<file path="src/rtl/paso_narrow_to_wide.sv">
// Narrow-to-wide packer: gathers RATIO beats of IN_W bits into one IN_W*RATIO
// word. Supports lane order select, gap discard policy, padded partial-word
// flush, and a single output holding register with ready backpressure.
module paso_narrow_to_wide #(
  parameter int              IN_W      = 8,
  parameter int              RATIO     = 4,
  parameter bit              MSB_FIRST = 1'b1,
  parameter bit              GAP_MODE  = 1'b0,
  parameter logic [IN_W-1:0] PAD       = '0
) (
  input  logic                       clk_4f,
  input  logic                       reset,
  input  logic [IN_W-1:0]            data_in,
  input  logic                       valid_in,
  input  logic                       flush,
  input  logic                       ready_out,
  output logic [IN_W*RATIO-1:0]      data_out,
  output logic                       valid_out,
  output logic [$clog2(RATIO)-1:0]   lane_cnt,
  output logic                       overflow,
  output logic                       gap_drop
);

  localparam int OUT_W = IN_W * RATIO;
  localparam int CW    = $clog2(RATIO);
  // fill count must be able to hold RATIO itself
  localparam int FW    = CW + 1;
  localparam logic [CW-1:0] LAST = CW'(RATIO - 1);

  logic [RATIO-1:0][IN_W-1:0] acc_q, acc_d;
  logic [CW-1:0]              lane_cnt_q, lane_cnt_d;
  logic [OUT_W-1:0]           data_out_q, data_out_d;
  logic                       valid_out_q, valid_out_d;
  logic                       overflow_q, overflow_d;
  logic                       gap_drop_q, gap_drop_d;

  logic                       complete;
  logic                       do_flush;
  logic                       emit;
  logic                       gap;
  logic                       out_free;
  logic [FW-1:0]              fill;
  logic [RATIO-1:0][IN_W-1:0] word;
  logic [IN_W-1:0]            lane_val;

  // Event decode and assembly of the outgoing word, including a same-cycle beat
  always_comb begin
    complete = valid_in && (lane_cnt_q == LAST);
    fill     = FW'(lane_cnt_q) + FW'(valid_in);
    do_flush = flush && !complete && (fill != '0);
    emit     = complete || do_flush;
    gap      = GAP_MODE && !valid_in && !flush && (lane_cnt_q != '0);
    out_free = !valid_out_q || ready_out;
    word     = '0;
    lane_val = '0;
    for (int i = 0; i < RATIO; i++) begin
      lane_val = PAD;
      // lanes beyond the fill level are padded so stale beats never leak out
      if (FW'(i) < fill) begin
        if (valid_in && (lane_cnt_q == CW'(i))) lane_val = data_in;
        else                                    lane_val = acc_q[i];
      end
      if (MSB_FIRST) word[RATIO-1-i] = lane_val;
      else           word[i]         = lane_val;
    end
  end

  // Accumulator and lane counter update
  always_comb begin
    acc_d      = acc_q;
    lane_cnt_d = lane_cnt_q;
    if (valid_in) begin
      acc_d[lane_cnt_q] = data_in;
      lane_cnt_d        = lane_cnt_q + CW'(1);
    end
    if (emit || gap) begin
      acc_d      = '0;
      lane_cnt_d = '0;
    end
  end

  // Output holding register: load when free, otherwise drop and flag overflow
  always_comb begin
    data_out_d  = data_out_q;
    valid_out_d = valid_out_q && !ready_out;
    overflow_d  = 1'b0;
    gap_drop_d  = gap;
    if (emit) begin
      if (out_free) begin
        data_out_d  = word;
        valid_out_d = 1'b1;
      end else begin
        overflow_d  = 1'b1;
      end
    end
  end

  // State registers with synchronous reset
  always_ff @(posedge clk_4f) begin
    if (reset) begin
      acc_q       <= '0;
      lane_cnt_q  <= '0;
      data_out_q  <= '0;
      valid_out_q <= 1'b0;
      overflow_q  <= 1'b0;
      gap_drop_q  <= 1'b0;
    end else begin
      acc_q       <= acc_d;
      lane_cnt_q  <= lane_cnt_d;
      data_out_q  <= data_out_d;
      valid_out_q <= valid_out_d;
      overflow_q  <= overflow_d;
      gap_drop_q  <= gap_drop_d;
    end
  end

  assign data_out  = data_out_q;
  assign valid_out = valid_out_q;
  assign lane_cnt  = lane_cnt_q;
  assign overflow  = overflow_q;
  assign gap_drop  = gap_drop_q;

endmodule

</file>
<file path="config.mk">
export PLATFORM = asap7
export DESIGN_NAME = paso_narrow_to_wide
export DESIGN_NICKNAME = d
export VERILOG_FILES = /design/src/rtl/paso_narrow_to_wide.sv
export SDC_FILE = /design/constraint.sdc
export NUM_CORES = 1
export LEC_CHECK = 0
export BUFFER_PORTS_ARGS = -buffer_cell BUFx4_ASAP7_75t_R
export CORE_UTILIZATION = 62
export CORNER = WC
export DETAILED_ROUTE_END_ITERATION = 10
export GPL_TIMING_DRIVEN = 0
export PLACE_DENSITY_LB_ADDON = 0.1
export SKIP_LAST_GASP = 1
export SYNTH_ARGS = -nofsm -noshare
export SYNTH_HDL_FRONTEND = slang
export SYNTH_SLANG_ARGS = --single-unit
</file>
<file path="constraint.sdc">
# times in ps, capacitances in fF
create_clock -name clk_4f -period 1000 [get_ports clk_4f]
set_clock_uncertainty 5 [all_clocks]
set_input_delay 200 -clock clk_4f [delete_from_list [all_inputs] [get_ports clk_4f]]
set_output_delay 200 -clock clk_4f [all_outputs]
set_load 5 [all_outputs]
</file>
# --- Word-level counts from Yosys, hierarchy flattened ---
# Cells that the tools add are included.
word_totals:
  latchBits: 0
  mem_bits_rw: 0
  mem_bits_ro: 0
  output_inout_bits: 37
  n_memories: 0
  regBits: 68
op_classes:
  eq_ne: 3
  bitwise_logic: 1
  magnitude_cmp: 6
  shifts: 0
  muxes: 14
  multipliers: 0
  div: 0
  reduce_logical: 18
  n_addsub: 2
op_table:
  columns: ["cell", "n"]
  rows:
  - ["$mux W8", 9]
  - ["$bwmux W32", 1]
  - ["$demux W8 S2", 1]
  - ["$logic_and A1 B1 Y1", 8]
  - ["$lt A1 B3 Y1 const A", 2]
  - ["$lt A2 B3 Y1 const A", 2]
  - ["$eq A2 B2 Y1 const B", 2]
  - ["$reduce_or A2 Y1", 2]
  - ["$add A2 B1 Y3", 1]
  - ["$logic_not A1 Y1", 3]
  - ["$lt A2 B3 Y1 const B", 1]
  - ["$mux W1", 3]
  - ["$reduce_bool A3 Y1", 1]
  - ["$add A2 B1 Y2 const B", 1]
  - ["$eq A2 B1 Y1 const B", 1]
  - ["$ge A2 B1 Y1 const B", 1]
  - ["$logic_not A2 Y1", 1]
  - ["$logic_or A1 B1 Y1", 2]
  - ["$reduce_and A2 Y1", 1]
  - ["$not A1 Y1", 1]

# --- Depth between registers and ports, before layout ---
# Gate-level depths: netlist of the first run.
logic_depth:
  word_depth: 8
  ltp_mapped: 8
  mapped_depth_nobuf: 4

# --- Worst setup path after synthesis of the first run ---
# Ideal clock, no wire load.
synth_path:
  path_kind: "input to register"
  startpoint: "input port reset"
  endpoint: "register data_out_q[30], in the netlist data_out[30]"
  setup_slack_ps: 514.2
  t_arrival_ps: 452.6
  path_buffers: 2
  cell_stages: 6
  cell_sequence: "BUFx3 -> INVx1 -> BUFx2 -> OA21x2 -> AND5x1 -> AO21x2"
synth_rtl:
  columns: ["element", "line", "text"]
  rows:
  - ["start: declaration", "12", "input logic reset,"]
  - ["end signal: assignment", "110", "data_out_q <= data_out_d;"]
  - ["end: declaration", "32", "logic [OUT_W-1:0] data_out_q, data_out_d;"]

# --- Worst setup path after layout of the first run ---
layout_path:
  startpoint: "register lane_cnt_q[1], in the netlist lane_cnt[1]"
  endpoint: "output port lane_cnt[1]"
layout_rtl:
  columns: ["element", "line", "text"]
  rows:
  - ["start: declaration", "31", "logic [CW-1:0] lane_cnt_q, lane_cnt_d;"]
  - ["start signal: assignment", "109", "lane_cnt_q <= lane_cnt_d;"]
  - ["end: declaration", "19", "output logic [$clog2(RATIO)-1:0] lane_cnt,"]
# No word-level cell between the ends.

==> results of run 1 <==
-- final cells by class --
type / instances / area [um2]
Buffer: 63 / 6.39
Fill cell: 415 / 17.5
Multi-Input combinational cell: 178 / 18.8
Tap cell: 62 / 1.81
Clock buffer: 15 / 1.76
Sequential cell: 60 / 17.5
Tie cell: 1 / 0.0437
Inverter: 63 / 2.77
Clock inverter: 1 / 0.0729
Timing Repair Buffer: 47 / 4.80
-- layer usage --
metal | up-vias | track usage [%]
M1 | 1314 | -
M2 | 1627 | 24.2
M3 | 216 | 17.0
M4 | 25 | 3.21
M5 | 0 | 3.61
M6 | 0 | 0
M7 | - | 0
-- how the worst max path moves through the flow --
| stage | startpoint | to | slack [ps] |
|---|---|---|---|
| after floorplan | reset | data_out[30]$_SDFFE_PP0P_ | 514 |
| after global placement | valid_in | acc_q[22]$_SDFFE_PP0P_ | 479 |
| after detailed placement | valid_in | acc_q[23]$_SDFFE_PP0P_ | 479 |
| after CTS | lane_cnt[1]$_SDFFE_PP0P_ | lane_cnt[1] | 449 |
| after global routing | lane_cnt[1]$_SDFFE_PP0P_ | lane_cnt[1] | 436 |
| final | lane_cnt[1]$_SDFFE_PP0P_ | lane_cnt[1] | 451 |
-- cells by family after synthesis --
family                 count (synthesis)
AO/OA/AOI/OAI                         77
XOR/XNOR                               1
buffers and inverters                126
flip-flops                            60
other                                  1
AND/OR/NAND/NOR                      100
-- flip-flops by register name, indices dropped and copies added, names as in the netlist --
signal     flops
acc_q         24
valid_out      1
lane_cnt       2
data_out      32
overflow       1
-- cells in the mapped netlist (all sizes together) --
cell type	n
BUF	63
INV	63
DFFHQN	60
AO21	27
NAND2	26
AND5	25
OA211	24
NOR2	17
AND3	9
OR2	9
AO32	8
AOI211	8
OA21	8
OR4	8
AND2	2
AOI21	2
NAND3	2
AND4	1
OR3	1
TIELO	1
XNOR2	1
-- power groups by stage --
stage	Clock (mW)	Combinational, mW	Sequential [mW]
4_1_cts	0.0446	0.0260	0.0605
2_1_floorplan	0	0.0200	0.0628
3_5_place_dp	0	0.0259	0.0629
3_3_place_gp	0	0.0257	0.0629
6_report	0.0446	0.0260	0.0605
5_1_grt	0.0467	0.0271	0.0606
-- per-stage QoR --
| stage | util, % | instances | power (mW) | setup slack (ps) |
|---|---|---|---|---|
| CTS | 75.5 | 490 | 0.131 | 449 |
| floorplan | - | 365 | 0.0828 | 514 |
| finish | 75.5 | 490 | 0.131 | 451 |
| global placement | 72.9 | 474 | 0.0885 | 479 |
| global route | 75.5 | 490 | 0.134 | 436 |
| detailed placement | 72.9 | 474 | 0.0888 | 479 |
-- cell usage in the layout (no fill, tap or decap), drive strengths merged, types with 2 or more instances in the layout --
master and count:
AND2 2, AND3 9, AND5 25, AO21 27, AO32 8, AOI21 2, AOI211 8, BUF 125
DFFHQN 60, INV 64, NAND2 26, NAND3 2, NOR2 17, OA21 8, OA211 24, OR2 9
OR4 8
-- critical path, delay by kind of cell, from the launching register on --
| family | cells | cell delay (ps) |
|---|---|---|
| buffers and inverters | 3 | 136 |
| DFF | 1 | 114 |
==> results.sh, run 1 <==
export IMPL_run_status="finished clean"
export IMPL_crit_fanout=10
export IMPL_yosys_warnings=1
export IMPL_pwr_share_clk_pct=34.0
export IMPL_rows=31
export IMPL_yosysTopAreaCellShare_pct=38.5
export IMPL_worst_setup_path_end_kind="primary output"
export IMPL_placeableCoreArea_um2=71.4
export IMPL_cts_setup_buffers=0
export IMPL_power_internal_uw=95.2
export IMPL_route_m4_wl_um=104
export IMPL_top_layer="M5"
export IMPL_rrSetupSlack_ps=582
export IMPL_cts_root_buffer="BUFx2"
export IMPL_required_ps=795
export IMPL_holdWs_ps=80.1
export IMPL_via_per_inst=6.49
export IMPL_path_cells="INVx1, BUFx2, BUFx4"
export IMPL_synthToLayoutAreaGrowth_pct=18.6
export IMPL_p_leak_nw=811
export IMPL_rr_worst_depth=5
export IMPL_numCtsBuffers=9
export IMPL_setup_viol=0
export IMPL_arrival_ps=344
export IMPL_fin_area_um2=53.9
export IMPL_die_w_um=10.6
export IMPL_htreeDepth=3
export IMPL_p_seq_share_pct=46.2
export IMPL_r2r_start="lane_cnt[1]$_SDFFE_PP0P_"
export IMPL_grtUsageTotal_pct=9.76
export IMPL_clk_latency_ps=94
export IMPL_io_buffers=47
export IMPL_synth_comb_area_leader="simple AND/OR/NAND/NOR gates"
export IMPL_wl_m2_um=348
export IMPL_synth_adder_area_share_pct=0
export IMPL_io_pins=50
export IMPL_slowest_delay_ps=114
export IMPL_synth_seq_area_share_pct=38.5
export IMPL_synth_area_per_cell_um2=0.125
export IMPL_hold_class="reg -> reg"
export IMPL_syn_inst=365
export IMPL_grt_max_degree=11
export IMPL_drv_cap=0
export IMPL_cts_clk_slew_worst_paths_ps=48
export IMPL_synth_simple_area_share_pct=22.1
export IMPL_grt_pass1_wl_um=1370
export IMPL_final_antenna_net_count=0
export IMPL_drive_above_1_share_pct=40.9
export IMPL_cts_tree="done"
export IMPL_power_density_nw_per_um2=2430
export IMPL_gp_congestion=0.538
export IMPL_clockBufferDepth=2
export IMPL_worst_setup_path_start_kind="flop"
export IMPL_drc=0
export IMPL_drt_total_wl_um=836
export IMPL_ys_types=27
export IMPL_synth_top_area_cell="DFFHQNx1"
export IMPL_clkSinkCount=60
export IMPL_maxSlewHeadroom_pct=69.2
export IMPL_p_sw_uw=35.0
export IMPL_hold_depth=1
export IMPL_ir_drop_mv=1.04
export IMPL_synth_net_count=378
export IMPL_period_share_pct=54.9
export IMPL_min_from="data_out[22]$_SDFFE_PP0P_"
export IMPL_r2r_end="data_out[5]$_SDFFE_PP0P_"
export IMPL_whs_endpoint="data_out[22]$_SDFFE_PP0P_"
export IMPL_fp_dieArea_um2=112
export IMPL_max_freq_mhz=1820
export IMPL_p_sw_share_pct=26.7
export IMPL_final_nets=436
export IMPL_synth_compound_area_share_pct=18.8
export IMPL_dr_first_iter_drc_count=72
export IMPL_worst_slew_pin_transition_ps=98.6
export IMPL_ctsHoldBuffers=0
export IMPL_rsz0062_at_grt="no"
export IMPL_final_setup_tns_ps=0
export IMPL_drt_pre_antenna_iters=4
export IMPL_post_route_min_period_ps=549
export IMPL_via_count=3182
export IMPL_fp_dieH_um=10.6
export IMPL_placed_area_um2=52.1
export IMPL_ctsResizeCount=0
export IMPL_finalMaxSlewViolations=0
export IMPL_hpwl_um=630
export IMPL_wl_per_cell_um=1.71
export IMPL_m3_length_um=361
export IMPL_synth_xor_area_share_pct=0.353
export IMPL_combPwrFrac_pct=19.8
export IMPL_slowest_stage="DFFHQNx1"
export IMPL_synth_area_um2=45.5
export IMPL_yosys_top_cells_area="DFFHQNx1 (38%), BUFx6f (7.4%), AND5x1 (6.4%)"
export IMPL_grt_pass1_vias=2969
export IMPL_critical_path_class="reg -> out"
export IMPL_n_antenna_cell=0
export IMPL_hold_viol=0
export IMPL_start_util_pct=63.7
export IMPL_gr_total_overflow=0
export IMPL_ys_ff_latch=60
(Power assumes the default switching activity.)
==> inputs of run 2 (changes only) <==
--- a/config.mk
+++ b/config.mk
@@ -6,7 +6,7 @@
 export NUM_CORES = 1
 export LEC_CHECK = 0
 export BUFFER_PORTS_ARGS = -buffer_cell BUFx4_ASAP7_75t_R
-export CORE_UTILIZATION = 62
+export CORE_UTILIZATION = 57
 export CORNER = WC
 export DETAILED_ROUTE_END_ITERATION = 10
 export GPL_TIMING_DRIVEN = 0
==> constraint.sdc (replaced) <==
# times in ps, capacitances in fF
create_clock -name clk_4f -period 550 [get_ports clk_4f]
set_clock_uncertainty 5 [all_clocks]
set_input_delay 110 -clock clk_4f [delete_from_list [all_inputs] [get_ports clk_4f]]
set_output_delay 110 -clock clk_4f [all_outputs]
set_load 5 [all_outputs]
==> results.sh, run 2 (synthesis gave the netlist of run 1 again) <==
export IMPL_grt_pass1_vias=2837
export IMPL_hold_viol=0
export IMPL_n_antenna_cell=0
export IMPL_htreeDepth=3
export IMPL_pwr_share_clk_pct=34.2
export IMPL_hpwl_um=628
export IMPL_use_m3_pct=14.6
export IMPL_drt_total_wl_um=839
export IMPL_grt_util_m4_pct=3.52
export IMPL_p_sw_share_pct=26.9
export IMPL_fill_cells=399
export IMPL_slowest_delay_ps=96
export IMPL_drv_cap=0
export IMPL_ir_drop_mv=1.25
export IMPL_required_ps=435
export IMPL_final_nets=436
export IMPL_worst_slew_pin_transition_ps=104
export IMPL_period_share_pct=84.1
export IMPL_cts_root_buffer="BUFx2"
export IMPL_maxSlewHeadroom_pct=67.6
export IMPL_fp_dieArea_um2=120
export IMPL_gp_congestion=0.527
export IMPL_ctsResizeCount=0
export IMPL_hold_class="in -> reg"
export IMPL_worst_setup_path_start_kind="flop"
export IMPL_worst_setup_path_end_kind="primary output"
export IMPL_dr_first_iter_drc_count=74
export IMPL_final_common_cell="INVx1"
export IMPL_path_buf_inv=3
export IMPL_post_route_min_period_ps=463
export IMPL_cp_top_family="buffers and inverters"
export IMPL_start_util_pct=59.5
export IMPL_die_w_um=10.9
export IMPL_numCtsBuffers=9
export IMPL_layout_common_cells="INVx1 (62), DFFHQNx1 (60), BUFx4 (47)"
export IMPL_cts_setup_buffers=0
export IMPL_io_buffers=47
export IMPL_multiInputGateArea_um2=18.8
export IMPL_drc=0
export IMPL_via_per_inst=6.54
export IMPL_p_leak_nw=811
export IMPL_regArea_um2=17.5
export IMPL_via_count=3218
export IMPL_synthToLayoutAreaGrowth_pct=18.7
export IMPL_cts_clk_slew_worst_paths_ps=51
export IMPL_path_cells="INVx1, BUFx2, BUFx4"
export IMPL_placeableCoreArea_um2=76.5
export IMPL_crit_fanout=10
export IMPL_clk_latency_ps=96
export IMPL_critical_path_class="reg -> out"
export IMPL_power_internal_uw=173
export IMPL_wl_per_cell_um=1.71
export IMPL_clkSinkCount=60
export IMPL_rsz0062_at_grt="no"
export IMPL_final_antenna_net_count=0
export IMPL_max_freq_mhz=2160
export IMPL_grt_max_degree=11
export IMPL_clockBufferDepth=2
export IMPL_final_setup_tns_ps=0
export IMPL_busiest_layer="M2"
export IMPL_ctsHoldBuffers=0
export IMPL_p_seq_share_pct=46.2
export IMPL_p_sw_uw=63.9
export IMPL_slowest_stage="DFFHQNx1"
export IMPL_largest_reg_flops=32
export IMPL_setup_viol=0
export IMPL_grt_pass1_wl_um=1350
export IMPL_run_status="finished clean"
export IMPL_grtUsageTotal_pct=8.81
export IMPL_combPwrFrac_pct=19.6
export IMPL_p_total_uw=238
export IMPL_rows=32
export IMPL_cts_tree="done"
export IMPL_gr_total_overflow=0
export IMPL_io_pins=50
export IMPL_drt_pre_antenna_iters=4
export IMPL_fp_dieH_um=10.9
export IMPL_drive_above_1_share_pct=40.9
export IMPL_power_density_nw_per_um2=4400
export IMPL_finalMaxSlewViolations=0
export IMPL_grt_use_m2_pct=22.5
export IMPL_arrival_ps=348
## run 2: cell counts in the layout (fill, tap and decap cells not counted)
Identical to the previous run, type by type.
## run 2: final timing paths
path | from | to | slack [ps] | cells after the start
setup / recovery | lane_cnt[0]$_SDFFE_PP0P_ | lane_cnt[0] | 87 | 3
hold / removal | ready_out | overflow$_SDFF_PP0_ | 52 | 3
setup reg to reg | lane_cnt[1]$_SDFFE_PP0P_ | data_out[0]$_SDFFE_PP0P_ | 128 | 5
hold reg to reg | data_out[22]$_SDFFE_PP0P_ | data_out[22]$_SDFFE_PP0P_ | 81 | 1
## run 2: per-layer routing
metal | wire length, um | share of wire (%) | up-vias
M7 | 0 | 0 | -
M6 | 0 | 0 | 0
M5 | 22 | 2.6 | 0
M4 | 100 | 12 | 25
M3 | 346 | 41 | 204
M2 | 370 | 44 | 1675
M1 | - | - | 1314
## run 2: area by class of cell
class	instances	share of cell area (%)
tie cells	1	0.0810
multi-input cells	178	34.8
clock buffers	15	3.27
plain buffers	63	11.8
flip-flops and latches	60	32.4
clock inverters	1	0.135
repair buffers	47	8.88
well taps	64	3.46
inverters	63	5.13
## run 2: power groups by stage
| stage | Combinational [mW] | Sequential [mW] | Clock (mW) |
|---|---|---|---|
| after floorplan | 0.0360 | 0.114 | 0 |
| after global placement | 0.0462 | 0.114 | 0 |
| after detailed placement | 0.0465 | 0.114 | 0 |
| after CTS | 0.0466 | 0.110 | 0.0814 |
| after global routing | 0.0487 | 0.110 | 0.0852 |
| final | 0.0467 | 0.110 | 0.0812 |
## run 2: per-stage QoR
step                cell area [um2]  hold WS, ps  worst slack [ps]  std cells  util (%)
floorplan                      45.5         77.9               154        365         -
CTS                            54.0         51.6              88.1        492      70.6
global placement               52.2         80.9               120        476      68.2
global route                   54.0         45.1              65.7        492      70.6
detailed placement             52.2         81.2               116        476      68.2
finish                         54.0         51.7              87.3        492      70.6
## run 2: worst register-to-register path: stages (launching register included)
cell	delay (ps)
DFFHQNx1	114
BUFx3	60
NOR2x1	53
AND4x1	89
AO32x1	55
BUFx2	28
==> inputs of run 3 (changes only) <==
--- a/config.mk
+++ b/config.mk
@@ -6,7 +6,7 @@
 export NUM_CORES = 1
 export LEC_CHECK = 0
 export BUFFER_PORTS_ARGS = -buffer_cell BUFx4_ASAP7_75t_R
-export CORE_UTILIZATION = 57
+export CORE_UTILIZATION = 52
 export CORNER = WC
 export DETAILED_ROUTE_END_ITERATION = 10
 export GPL_TIMING_DRIVEN = 0
==> constraint.sdc (replaced) <==
# times in ps, capacitances in fF
create_clock -name clk_4f -period 421 [get_ports clk_4f]
set_clock_uncertainty 5 [all_clocks]
set_input_delay 84.2 -clock clk_4f [delete_from_list [all_inputs] [get_ports clk_4f]]
set_output_delay 84.2 -clock clk_4f [all_outputs]
set_load 5 [all_outputs]
==> results.sh, run 3 (synthesis gave the netlist of run 1 again) <==
export IMPL_htreeDepth=3
export IMPL_pwr_share_clk_pct=32.6
export IMPL_wl_per_cell_um=1.71
export IMPL_final_antenna_net_count=0
export IMPL_placeableCoreArea_um2=85.3
export IMPL_die_w_um=11.4
export IMPL_grt_pass1_vias=2831
export IMPL_clkSinkCount=60
export IMPL_rsz0062_at_grt="no"
export IMPL_regArea_um2=17.5
export IMPL_final_setup_tns_ps=0
export IMPL_cp_top_family="buffers and inverters"
export IMPL_via_count=3187
export IMPL_post_route_min_period_ps=411
export IMPL_grt_pass1_wl_um=1370
export IMPL_ir_drop_mv=2.47
export IMPL_worst_setup_path_start_kind="flop"
export IMPL_worst_setup_path_end_kind="flop"
export IMPL_finalMaxSlewViolations=0
export IMPL_crit_path_frequent_cell="BUFx6f"
export IMPL_fp_dieH_um=11.4
export IMPL_clk_latency_ps=93
export IMPL_synthToLayoutAreaGrowth_pct=19.6
export IMPL_layout_common_cells="INVx1 (61), DFFHQNx1 (60), BUFx4 (47)"
export IMPL_run_status="finished clean"
export IMPL_m3_length_um=358
export IMPL_via_per_inst=6.37
export IMPL_n_antenna_cell=0
export IMPL_cts_root_buffer="BUFx2"
export IMPL_ctsHoldBuffers=0
export IMPL_drt_pre_antenna_iters=4
export IMPL_critical_path_class="reg -> reg"
export IMPL_cts_tree="done"
export IMPL_p_leak_nw=817
export IMPL_start_util_pct=53.4
export IMPL_maxSlewHeadroom_pct=73.7
export IMPL_drv_cap=0
export IMPL_placed_area_um2=52.3
export IMPL_dr_first_iter_drc_count=48
export IMPL_rows=34
export IMPL_path_cells="BUFx6f, NAND2x2, AO21x1, BUFx6f, AOI21x1, BUFx6f, BUFx6f, OA211x2, BUFx6f"
export IMPL_fp_dieArea_um2=129
export IMPL_clockBufferDepth=2
export IMPL_multiInputGateArea_um2=18.8
export IMPL_grt_max_degree=11
export IMPL_slowest_delay_ps=99
export IMPL_io_pins=50
export IMPL_gr_total_overflow=0
export IMPL_arrival_ps=499
export IMPL_max_freq_mhz=2430
export IMPL_drive_above_1_share_pct=41.7
export IMPL_wl_m2_um=364
export IMPL_path_buf_inv=5
export IMPL_worst_slew_pin_transition_ps=84.3
export IMPL_gp_congestion=0.526
export IMPL_slowest_stage="DFFHQNx1"
export IMPL_drc=0
export IMPL_fin_area_um2=54.4
export IMPL_hpwl_um=629
export IMPL_setup_viol=0
export IMPL_final_nets=440
export IMPL_numCtsBuffers=9
export IMPL_hold_class="in -> reg"
export IMPL_final_common_cell="INVx1"
export IMPL_power_density_nw_per_um2=5600
export IMPL_p_sw_share_pct=27.1
export IMPL_io_buffers=47
export IMPL_hold_viol=0
export IMPL_required_ps=508
export IMPL_cts_clk_slew_worst_paths_ps=46
export IMPL_power_internal_uw=221
export IMPL_drt_total_wl_um=853
export IMPL_combPwrFrac_pct=20.3
export IMPL_route_m4_wl_um=108
export IMPL_grtUsageTotal_pct=8.46
export IMPL_largest_reg_flops=32
export IMPL_p_seq_share_pct=47.1
export IMPL_fill_cells=517
export IMPL_p_sw_uw=82.6
export IMPL_period_share_pct=97.7
export IMPL_crit_fanout=10
## run 3: cell types whose count changed in the layout (fill, tap and decap cells not counted), sizes merged
| cell | previous run | this run |
|---|---|---|
| INV | 64 | 65 |
| BUF | 125 | 128 |
## run 3: worst min-delay path: cells and delay by family
kind | cells | cell delay (ps)
and+or+nand+nor | 1 | 30
buffers and inverters | 2 | 38
## run 3: what timing repair did
action / 4_1_cts / 5_1_grt
setup buffers: 1 / 2
pin swaps: 0 / 1
gates cloned: 0 / 1
resized for setup: 1 / 1
endpoints found under the setup margin: 2 / 6
hold endpoints to repair: 0 / 0
## run 3: final timing paths
kind / from / to / slack [ps] / cells after the start
worst min-delay path: ready_out / overflow$_SDFF_PP0_ / 30 / 3
worst max-delay path: lane_cnt[0]$_SDFFE_PP0P_ / acc_q[7]$_SDFFE_PP0P_ / 10 / 9
worst min register to register: data_out[20]$_SDFFE_PP0P_ / data_out[20]$_SDFFE_PP0P_ / 80 / 1
worst max register to register: lane_cnt[0]$_SDFFE_PP0P_ / acc_q[7]$_SDFFE_PP0P_ / 10 / 9
## run 3: final cells by class
type	count	share of cell area, %
Multi-Input combinational cell	178	34.6
Sequential cell	60	32.2
Buffer	63	11.8
Timing Repair Buffer	51	9.52
Inverter	63	5.12
Tap cell	68	3.65
Clock buffer	14	2.87
Clock inverter	2	0.268
Tie cell	1	0.0804
## run 3: power groups by stage
stage               combinational (mW)  clock (mW)  sequential (mW)
floorplan                       0.0468           0            0.149
global placement                0.0604           0            0.149
detailed placement              0.0606           0            0.149
CTS                             0.0611       0.100            0.143
global route                    0.0646       0.105            0.144
finish                          0.0618      0.0993            0.143
## run 3: layer usage
layer	part of all wire (%)	vias to the layer above	global-route usage (%)
M3	42	201	14.3
M4	13	26	2.91
M5	2.7	0	2.68
M7	0	-	0
M1	-	1322	-
M2	43	1638	21.9
M6	0	0	0
## run 3: stage by stage
step / total power [mW] / util (%) / hold WS [ps] / setup WS, ps / cells
6_report: 0.305 / 63.8 / 30.0 / 9.70 / 500
5_1_grt: 0.313 / 63.8 / 26.9 / 0.0383 / 500
3_5_place_dp: 0.210 / 61.3 / 80.8 / 10.8 / 480
3_3_place_gp: 0.210 / 61.3 / 80.8 / 10.8 / 480
4_1_cts: 0.305 / 63.4 / 28.4 / 4.10 / 497
2_1_floorplan: 0.196 / - / 77.9 / 38.5 / 365
